$ cat config.mk
export PLATFORM = asap7
export DESIGN_NAME = oled_par_stream_ctrl
export DESIGN_NICKNAME = d
export VERILOG_FILES = /design/src/rtl/oled_pkg.sv /design/src/rtl/oled_byte_slot.sv /design/src/rtl/oled_par_stream_ctrl.sv
export SDC_FILE = /design/constraint.sdc
export NUM_CORES = 1
export LEC_CHECK = 0
export BUFFER_PORTS_ARGS = -buffer_cell BUFx2_ASAP7_75t_R
export CAP_MARGIN = 25
export CORE_ASPECT_RATIO = 1.25
export CORE_MARGIN = 2
export CORE_UTILIZATION = 49
export CORNER = BC
export CTS_CLUSTER_DIAMETER = 5
export DETAILED_ROUTE_END_ITERATION = 10
export PLACE_DENSITY = 0.78
export REMOVE_ABC_BUFFERS = 1
export SYNTH_ARGS = -nofsm -noshare
export SYNTH_HDL_FRONTEND = slang
export SYNTH_SLANG_ARGS = --single-unit
$ cat constraint.sdc
# times in ps, capacitances in fF
create_clock -name clk -period 210 [get_ports clk]
set_input_delay 42 -clock clk [delete_from_list [all_inputs] [get_ports clk]]
set_output_delay 42 -clock clk [all_outputs]
set_load 0.5 [all_outputs]
$ cat src/rtl/oled_pkg.sv
// Shared types and constants for the SSD1306-class 6800 parallel driver.
package oled_pkg;

    typedef enum logic [2:0] {
        ST_RST_LOW,
        ST_RST_WAIT,
        ST_INIT,
        ST_IDLE,
        ST_CMD,
        ST_FRAME
    } state_t;

    localparam int ROM_DEPTH = 32;

    localparam logic [7:0] INIT_ROM [0:ROM_DEPTH-1] = '{
        8'hAE, 8'hD5, 8'h80, 8'hA8, 8'h3F, 8'hD3, 8'h00, 8'h40,
        8'h8D, 8'h14, 8'h20, 8'h00, 8'hA1, 8'hC8, 8'hDA, 8'h12,
        8'h81, 8'hCF, 8'hD9, 8'hF1, 8'hDB, 8'h40, 8'hA4, 8'hA6,
        8'hAF, 8'h00, 8'h00, 8'h00, 8'h00, 8'h00, 8'h00, 8'h00
    };

    localparam int E_RISE_PHASE = 1;

    function automatic int e_fall_phase(input int e_high_clks);
        return e_high_clks + 1;
    endfunction

    function automatic int cs_rise_phase(input int clk_per_byte);
        return clk_per_byte - 1;
    endfunction

endpackage

$ cat src/rtl/oled_byte_slot.sv
// One 6800 bus write slot: cs low for the slot, e pulse, data/dc held
// from slot start until the next slot is launched.
module oled_byte_slot
    import oled_pkg::*;
#(
    parameter int CLK_PER_BYTE = 16,
    parameter int E_HIGH_CLKS  = 8
) (
    input  logic       clk,
    input  logic       rst,
    input  logic       go,
    input  logic [7:0] byte_data,
    input  logic       dc,
    output logic       slot_start,
    output logic       slot_end,
    output logic       free,
    output logic       oled_cs,
    output logic       oled_e,
    output logic       oled_dc,
    output logic [7:0] oled_data
);

    localparam int SW = $clog2(CLK_PER_BYTE);
    localparam logic [SW-1:0] LAST   = SW'(cs_rise_phase(CLK_PER_BYTE));
    localparam logic [SW-1:0] E_RISE = SW'(E_RISE_PHASE);
    localparam logic [SW-1:0] E_FALL = SW'(e_fall_phase(E_HIGH_CLKS));

    logic          active;
    logic          active_n;
    logic [SW-1:0] s;
    logic [SW-1:0] s_n;

    assign slot_start = active && (s == '0);
    assign slot_end   = active && (s == LAST);
    // A new slot may launch on the final phase, giving gapless slots.
    assign free       = !active || slot_end;

    always_comb begin
        active_n = active;
        s_n      = s;
        if (go) begin
            active_n = 1'b1;
            s_n      = '0;
        end else if (slot_end) begin
            active_n = 1'b0;
            s_n      = '0;
        end else if (active) begin
            s_n = s + SW'(1);
        end
    end

    // Pin outputs are registered from the next phase so they line up with s.
    always_ff @(posedge clk or posedge rst) begin
        if (rst) begin
            active    <= 1'b0;
            s         <= '0;
            oled_cs   <= 1'b1;
            oled_e    <= 1'b0;
            oled_dc   <= 1'b0;
            oled_data <= 8'h00;
        end else begin
            active  <= active_n;
            s       <= s_n;
            oled_cs <= !(active_n && (s_n != LAST));
            oled_e  <= active_n && (s_n >= E_RISE) && (s_n < E_FALL);
            if (go) begin
                oled_dc   <= dc;
                oled_data <= byte_data;
            end
        end
    end

endmodule

$ cat src/rtl/oled_par_stream_ctrl.sv
// Panel reset, init ROM playback, runtime commands and frame streaming
// over a 6800-style parallel bus.
module oled_par_stream_ctrl
    import oled_pkg::*;
#(
    parameter int CLK_PER_BYTE  = 16,
    parameter int E_HIGH_CLKS   = 8,
    parameter int RST_LOW_CLKS  = 3,
    parameter int RST_WAIT_CLKS = 64,
    parameter int INIT_LEN      = 25,
    parameter int FB_BYTES      = 1024
) (
    input  logic       clk,
    input  logic       rst,
    input  logic       frame_start,
    input  logic [7:0] pix_data,
    input  logic       pix_valid,
    output logic       pix_ready,
    input  logic [7:0] cmd_data,
    input  logic       cmd_valid,
    output logic       cmd_ready,
    output logic       init_done,
    output logic       busy,
    output logic       frame_done,
    output logic       oled_dc,
    output logic       oled_rw,
    output logic       oled_cs,
    output logic       oled_e,
    output logic       oled_reset,
    output logic [7:0] oled_data
);

    localparam int PW = $clog2(FB_BYTES + 1);
    localparam int CNT_MAX =
        (RST_LOW_CLKS > RST_WAIT_CLKS) ? RST_LOW_CLKS : RST_WAIT_CLKS;
    localparam int CW = $clog2(CNT_MAX + 1);

    state_t        state;
    state_t        state_n;
    logic [CW-1:0] cnt;
    logic [CW-1:0] cnt_n;
    logic [5:0]    rom_idx;
    logic [5:0]    rom_idx_n;
    logic [PW-1:0] pix_idx;
    logic [PW-1:0] pix_idx_n;
    logic          init_done_n;
    logic          frame_done_n;
    logic          go;
    logic          slot_dc;
    logic [7:0]    slot_data;
    logic          slot_start;
    logic          slot_end;
    logic          free;

    assign oled_rw = 1'b0;

    oled_byte_slot #(
        .CLK_PER_BYTE(CLK_PER_BYTE),
        .E_HIGH_CLKS (E_HIGH_CLKS)
    ) u_slot (
        .clk       (clk),
        .rst       (rst),
        .go        (go),
        .byte_data (slot_data),
        .dc        (slot_dc),
        .slot_start(slot_start),
        .slot_end  (slot_end),
        .free      (free),
        .oled_cs   (oled_cs),
        .oled_e    (oled_e),
        .oled_dc   (oled_dc),
        .oled_data (oled_data)
    );

    always_comb begin
        state_n      = state;
        cnt_n        = cnt;
        rom_idx_n    = rom_idx;
        pix_idx_n    = pix_idx;
        init_done_n  = init_done;
        frame_done_n = 1'b0;
        go           = 1'b0;
        slot_dc      = 1'b0;
        slot_data    = 8'h00;
        cmd_ready    = 1'b0;
        pix_ready    = 1'b0;
        unique case (state)
            ST_RST_LOW: begin
                if (cnt == CW'(RST_LOW_CLKS)) begin
                    state_n = ST_RST_WAIT;
                    cnt_n   = '0;
                end else begin
                    cnt_n = cnt + CW'(1);
                end
            end
            ST_RST_WAIT: begin
                if (cnt == CW'(RST_WAIT_CLKS - 1)) begin
                    state_n   = ST_INIT;
                    cnt_n     = '0;
                    rom_idx_n = '0;
                end else begin
                    cnt_n = cnt + CW'(1);
                end
            end
            ST_INIT: begin
                slot_data = INIT_ROM[rom_idx[4:0]];
                if (slot_start) begin
                    rom_idx_n = rom_idx + 6'd1;
                end
                if ((rom_idx == 6'(INIT_LEN)) && slot_end) begin
                    state_n     = ST_IDLE;
                    init_done_n = 1'b1;
                end else if (free && (rom_idx < 6'(INIT_LEN))) begin
                    go = 1'b1;
                end
            end
            ST_IDLE: begin
                // Commands win; a simultaneous frame_start is dropped.
                if (cmd_valid) begin
                    cmd_ready = 1'b1;
                    go        = 1'b1;
                    slot_data = cmd_data;
                    state_n   = ST_CMD;
                end else if (frame_start) begin
                    state_n   = ST_FRAME;
                    pix_idx_n = '0;
                end
            end
            ST_CMD: begin
                if (slot_end) begin
                    state_n = ST_IDLE;
                end
            end
            ST_FRAME: begin
                slot_dc   = 1'b1;
                slot_data = pix_data;
                if (slot_start) begin
                    pix_idx_n = pix_idx + PW'(1);
                end
                if ((pix_idx == PW'(FB_BYTES)) && slot_end) begin
                    state_n      = ST_IDLE;
                    frame_done_n = 1'b1;
                end else if (free && pix_valid && (pix_idx < PW'(FB_BYTES))) begin
                    pix_ready = 1'b1;
                    go        = 1'b1;
                end
            end
            default: begin
                state_n = ST_RST_LOW;
            end
        endcase
    end

    always_ff @(posedge clk or posedge rst) begin
        if (rst) begin
            state      <= ST_RST_LOW;
            cnt        <= '0;
            rom_idx    <= '0;
            pix_idx    <= '0;
            init_done  <= 1'b0;
            frame_done <= 1'b0;
            busy       <= 1'b0;
            oled_reset <= 1'b1;
        end else begin
            state      <= state_n;
            cnt        <= cnt_n;
            rom_idx    <= rom_idx_n;
            pix_idx    <= pix_idx_n;
            init_done  <= init_done_n;
            frame_done <= frame_done_n;
            busy       <= (state_n != ST_IDLE);
            oled_reset <= (state_n != ST_RST_LOW);
        end
    end

endmodule
==> impl_results.md, run 1 <==
- Outcome: finished with violations
- Violated checks: negative setup slack
- Drt first pass iters: 4
- Finish-stage setup viols: 1
- Final Routed Wirelength: 954 um
- P_sw: 0.138 mW
- GPL Wtd Cong: 0.581
- Cell class contributing the biggest share of worst-path delay: simple AND/OR/NAND/NOR gates
- Nets: 460
- Crit-path max FO: 3
- Violation count after the first detailed-route iteration: 93
- Least-Margin Pin Slew: 119 ps
- Slew headroom: 0.629
- RR Endpoint: pix_idx[4]$_DFFE_PP0P_
- Final design utilization: 0.639
- Final hold slack: 19.0 ps
- Crit-path max cell delay: 49 ps
- Synth Flop Type: DFFASRHQNx1
- Die Y: 14.7 um
- Ant. Diodes: 0
- Worst-Skew Late Latency: 44 ps
- Via count: 3,548
- Most common cell in the netlist: DFFASRHQNx1
- Crit end category: primary output
- IO Port Bufs: 37
- Combinational group share of total power: 0.072
- M2 wire length: 324 um
- Sequential power share: 0.499
- Num CTS Buffers: 5
- Slowest cell on crit path: DFFASRHQNx1
- Distinct cells, synth: 39
- Sink Count: 47
- Post-route ant nets: 0
- Routed wl M3: 506 um
- Core Area: 86.4 um^2
- Number of buffers and inverters on the critical path: 1
- Worst r2r path cells: 7
- Largest net degree at the start of global routing: 19
- Clock buffer depth: 2
- TritonCTS clock tree: done
- Syn Inst Count: 324
- Post-DP HPWL: 728 um
- Share of layout cells above drive strength 1: 0.368
- Clock transition at path regs: 34 ps
- Worst Skew: 5.77 ps
- HP Class: in2async
- Worst Path Required: 168 ps
- Largest area contributor in the netlist: DFFASRHQNx1
- Crit path launch type: flip-flop
- Crit-path cells: OR4x1 -> NAND2x1 -> AND2x4 -> BUFx6f
- Post-Syn Area: 44.6 um^2
- Post-synthesis sequential area ratio: 0.400
- Tcrit/Tclk final: 1.02
- Yosys top cell area share: 0.400
- Std cell rows: 38
- Internal power: 0.283 mW
- Global-route wire length before repair: 1480 um
- Final hold vios: 0
- Final setup margin: -3.36 ps
- Total track usage: 0.0612
- Pleak: 34.9 nW
- Root Driver: BUFx2
- Largest cells by area after synthesis: DFFASRHQNx1 40%, AND2x2 4.5%, OR3x1 4.5%
- Post-synth top cells: 47 x DFFASRHQNx1, 35 x INVx1, 23 x AND2x2, 23 x OR3x1, 21 x AND3x1
- WL per Instance: 1.85 um
- WP data arrival: 171 ps
- Fmax: 4690 MHz
- # IOs: 39
- Power Density: 7610 nW/um^2
- RSZ-0062 raised after global routing: yes
- Yosys warning count: 1
- Critical path type: reg2out
- Peak VDD IR: 0.00306 V
- Max Cap Viol: 0
- Reg2reg setup slack: 2 ps
- Worst r2r src: state[2]$_DFF_PP0_
- Starting Density: 0.516
- Sw Share: 0.328
- Fin crit period: 213 ps
- Syn Area/Cell: 0.138 um^2
- Fill cell count: 432
- Die area: 184 um^2
- Vias/cell: 6.88
- Slew Limit Fails: 0
- Ys async rst share: 1.00
- Area growth, synth to finish: 24.0%
- Vias in the first global route: 3,152
- DRC violations left: 0
- Grt ovf: 0
- Seq cells post-synth: 47
- Die width: 12.5 um
- Clk network pwr share: 0.430
- H-tree depth: 2
- M4 wire length: 76 um
-- per-stage QoR --
stage | std cells | power [mW] | worst slack (ps) | setup TNS (ps) | cell area (um^2)
after floorplan | 351 | 0.232 | -53.0 | -729 | 45.2
after global placement | 496 | 0.246 | 11.3 | 0 | 53.0
after detailed placement | 496 | 0.246 | 8.95 | 0 | 53.0
after CTS | 513 | 0.420 | -1.97 | -1.97 | 54.9
after global routing | 516 | 0.433 | -9.72 | -22.7 | 55.2
final | 516 | 0.421 | -3.36 | -3.36 | 55.2
-- registers in the layout (all words and copies together) (netlist names) --
register	count
oled_reset	1
u_slot.active	1
frame_done	1
u_slot.oled_data	8
state	3
pix_idx	11
init_done	1
u_slot.oled_cs	1
rom_idx	6
busy	1
cnt	7
u_slot.s	4
u_slot.oled_dc	1
u_slot.oled_e	1
-- logic make-up (layout without fill, tap and decap cells) --
kind of cell | after synthesis | after routing | synth area share
DFF | 47 | 47 | 0.400
buffers and inverters | 55 | 125 | 0.0671
xor gates and xnor gates | 9 | 9 | 0.0324
other | 2 | 48 | 0.00196
AOI/OAI and AO/OA | 79 | 79 | 0.220
and+or+nand+nor | 132 | 132 | 0.278
-- power by group through the flow --
| stage | combinational [mW] | clock (mW) | sequential [mW] |
|---|---|---|---|
| after detailed placement | 0.0297 | 0 | 0.217 |
| final | 0.0302 | 0.181 | 0.210 |
| after global placement | 0.0295 | 0 | 0.217 |
| after floorplan | 0.0156 | 0 | 0.217 |
| after global routing | 0.0321 | 0.191 | 0.210 |
| after CTS | 0.0298 | 0.180 | 0.210 |
-- final cells by class --
type	instances	area, um^2	share of cell area
clock buffers	7	0.612	0.0111
clock inverters	1	0.102	0.00185
inverters	36	1.62	0.0293
multi-input cells	220	24.0	0.434
flip-flops and latches	47	17.8	0.323
well taps	76	2.22	0.0401
tie cells	48	2.10	0.0380
repair buffers	81	6.81	0.123
-- worst reg2reg max path, stage by stage, from the launching register on --
cell and delay [ps]:
DFFASRHQNx1 51, BUFx3 17, BUFx3 17, AND5x1 35
AOI21x1 18, BUFx3 25, OR4x1 27, AO21x1 16
-- per-layer routing --
metal | track usage | vias up | share of wire
M6 | 0 | 0 | 0
M2 | 0.126 | 1944 | 0.34
M5 | 0.0222 | 0 | 0.049
M3 | 0.134 | 216 | 0.53
M1 | - | 1348 | -
M7 | 0 | - | 0
M4 | 0.0144 | 40 | 0.080
-- cell usage in the layout, fill, tap and decap left out, types with 4 or more instances in the layout --
cell / netlist / final
XOR2x2: 4 / 4
AO32x1: 11 / 11
INVx1: 35 / 33
BUFx3: 1 / 42
AND2x2: 23 / 22
OA31x2: 7 / 7
XNOR2x2: 5 / 5
BUFx6f: 0 / 4
OA21x2: 12 / 12
NOR2x1: 15 / 15
AND5x1: 8 / 7
AOI21x1: 4 / 4
DFFASRHQNx1: 47 / 47
OR4x1: 5 / 5
TIEHIx1: 1 / 47
BUFx2: 18 / 41
AOI22x1: 4 / 4
AND4x1: 11 / 11
NAND2x1: 9 / 8
AO21x1: 19 / 19
OAI21x1: 9 / 9
AND3x1: 21 / 20
OR5x1: 5 / 5
OR3x1: 23 / 23
OR2x2: 6 / 6
-- worst max-delay path by stage --
stage / from / end / slack (ps) / cells after the start
CTS: state[1]$_DFF_PP0_ / pix_ready / -2 / 4
global placement: cnt[2]$_DFFE_PP0P_ / oled_reset$_DFF_PP1_ / 11 / 5
detailed placement: u_slot.s[0]$_DFF_PP0_ / u_slot.oled_data[2]$_DFFE_PP0P_ / 9 / 6
finish: u_slot.s[2]$_DFF_PP0_ / pix_ready / -3 / 4
global route: u_slot.s[2]$_DFF_PP0_ / pix_ready / -10 / 4
floorplan: rom_idx[2]$_DFFE_PP0P_ / u_slot.oled_data[0]$_DFFE_PP0P_ / -53 / 5
-- what timing repair did --
item / CTS / global route
setup buffers: 9 / 4
pin swaps: 3 / 3
gates resized for setup: 8 / 4
cloned: 0 / 0
hold buffers: 0 / 0
setup endpoints to repair: 2 / 10
Note: power is estimated with default switching activity, not from simulation.
==> inputs of run 2 (changes only) <==
--- a/config.mk
+++ b/config.mk
@@ -9,11 +9,11 @@
 export CAP_MARGIN = 25
 export CORE_ASPECT_RATIO = 1.25
 export CORE_MARGIN = 2
-export CORE_UTILIZATION = 49
+export CORE_UTILIZATION = 40
 export CORNER = BC
 export CTS_CLUSTER_DIAMETER = 5
 export DETAILED_ROUTE_END_ITERATION = 10
-export PLACE_DENSITY = 0.78
+export PLACE_DENSITY = 0.67
 export REMOVE_ABC_BUFFERS = 1
 export SYNTH_ARGS = -nofsm -noshare
 export SYNTH_HDL_FRONTEND = slang
==> run 2 against run 1 <==
The flow now finishes without violations. Clock skew fell by 1.6 ps. Register-to-register slack improved by 2 ps. Design area rose by 3.1%. Utilization fell by 11 points. First-iteration DRC count rose by 19%. Clock-buffer cell count fell by 1. Global-route usage fell by 0.48 points. Sequential share of layout area fell by 0.96 points. Worst setup slack improved by 4.6 ps. Clock power rose by 22%. Critical path type unchanged. Largest power group is now clock.
==> impl_results.md, run 2 (same netlist as run 1, synthesis figures left out) <==
- Clock buffer depth: 2
- Sequential power share: 0.455
- Crit end category: primary output
- Clock transition at path regs: 23 ps
- Largest net degree at the start of global routing: 18
- # IOs: 39
- Worst r2r path cells: 8
- Slew Limit Fails: 0
- DRC violations left: 0
- IO Port Bufs: 37
- WL per Instance: 1.86 um
- Final hold vios: 0
- Worst slack, placed: 7.08 ps
- Reg2reg setup slack: 4 ps
- Violation count after the first detailed-route iteration: 111
- Fill cell count: 580
- Post-route ant nets: 0
- Fin crit period: 209 ps
- Ant. Diodes: 0
- Most common cell after layout, fill and taps aside: BUFx3
- Sink Count: 47
- GPL Wtd Cong: 0.592
- Worst Skew: 4.12 ps
- Top reg by flops: pix_idx
- Max FFs per register: 11
- Top Registers: pix_idx x11, u_slot.oled_data x8, cnt x7
- P_sw: 0.144 mW
- Global-route wire length before repair: 1590 um
- Nets: 468
- Critical path type: reg2out
- Die area: 212 um^2
- Total track usage: 0.0563
- Vias/cell: 6.69
- Std cell rows: 43
- M4 Track Usage GR: 0.0118
- RSZ-0062 raised after global routing: yes
- Sw Share: 0.313
- Area growth, synth to finish: 27.8%
- Slew headroom: 0.777
- Drt first pass iters: 4
- WP data arrival: 167 ps
- HP Class: in2async
- Post-DP HPWL: 773 um
- Root Driver: BUFx4
- Tcrit/Tclk final: 0.994
- Worst-Skew Late Latency: 45 ps
- Via count: 3,572
- Power Density: 8090 nW/um^2
- Cts hold-fix bufs: 0
- Peak VDD IR: 0.00448 V
- Finish-stage setup viols: 0
- Num CTS Buffers: 5
- Die Y: 15.8 um
- Share of layout cells above drive strength 1: 0.382
- Pleak: 36.5 nW
- Final Routed Wirelength: 993 um
- Grt M3 use: 0.122
- Combinational group share of total power: 0.066
- Max Cap Viol: 0
- Fmax: 4790 MHz
- H-tree depth: 2
- Core Area: 108 um^2
- Outcome: finished clean
- Crit path launch type: flip-flop
- Post-Layout Cell Count: 534
- GRT busiest layer: M3
- Most frequent cells in the layout: 48 x BUFx3, 47 x DFFASRHQNx1, 47 x TIEHIx1, 35 x INVx1, 35 x BUFx2
- Final setup margin: 1.22 ps
- Die width: 13.4 um
- GR Layer Usage M2: 0.115
- Crit-path max FO: 3
- Setup TNS: 0 ps
- Placed cell count: 510
- Worst Path Required: 168 ps
- Vias in the first global route: 3,331
- Clk network pwr share: 0.479
- Grt ovf: 0
- Internal power: 0.316 mW
- Least-Margin Pin Slew: 71.4 ps
- TritonCTS clock tree: done
- Starting Density: 0.411
-- run 2: cell types whose count changed in the layout (fill, tap and decap cells not counted), sizes merged --
cell	change
CKINVDC	+1
BUF	+7
-- run 2: power groups by stage --
| stage | Clock (mW) | Combinational (mW) | Sequential (mW) |
|---|---|---|---|
| final | 0.221 | 0.0304 | 0.210 |
| after global routing | 0.235 | 0.0327 | 0.210 |
| after CTS | 0.225 | 0.0302 | 0.210 |
| after detailed placement | 0 | 0.0299 | 0.217 |
| after global placement | 0 | 0.0298 | 0.217 |
| after floorplan | 0 | 0.0156 | 0.217 |
-- run 2: area by class of cell --
class,instances,area (um^2),area share
sequential,47,17.8,0.313
multi-input combinational,220,24.1,0.424
clock inverter,2,0.423,0.00743
timing repair buffer,89,7.63,0.134
tap,86,2.51,0.0440
tie,48,2.10,0.0369
clock buffer,6,0.744,0.0131
inverter,36,1.59,0.0279
-- run 2: layer usage --
| metal | vias to the layer above | routed length [um] |
|---|---|---|
| M7 | - | 0 |
| M6 | 0 | 0 |
| M5 | 2 | 58 |
| M4 | 50 | 61 |
| M3 | 189 | 533 |
| M2 | 1967 | 339 |
| M1 | 1364 | - |
-- run 2: path summary, 6_finish.rpt --
check                                           startpoint                              end
max reg2reg                             state[0]$_DFF_PP0_  u_slot.oled_data[4]$_DFFE_PP0P_
min in group clk                               cmd_data[3]  u_slot.oled_data[3]$_DFFE_PP0P_
min reg2reg                u_slot.oled_data[3]$_DFFE_PP0P_  u_slot.oled_data[3]$_DFFE_PP0P_
max                                  u_slot.s[2]$_DFF_PP0_                        pix_ready
min                                                    rst            u_slot.s[0]$_DFF_PP0_
max in group asynchronous                              rst             oled_reset$_DFF_PP1_
-- run 2: repair_timing --
action | 4_1_cts | 5_1_grt
hold endpoints to repair | 0 | 0
setup buffers | 17 | 1
endpoints found under the setup margin | 2 | 14
gates resized for setup | 6 | 5
pin swaps | 3 | 1
-- run 2: metrics by stage --
stage	total power [mW]	instance area (um^2)	hold slack [ps]	utilization
finish	0.460	56.9	8.80	0.525
global placement	0.246	53.8	39.0	0.496
floorplan	0.232	45.2	37.2	-
detailed placement	0.247	53.8	39.1	0.496
global route	0.478	56.9	9.02	0.525
CTS	0.465	56.9	8.87	0.524
-- run 2: worst max-delay path, stage by stage, from the launching register on --
cell         delay [ps]
DFFASRHQNx1          47
OR4x1                33
NAND2x1              15
AND2x4               16
BUFx6f               11
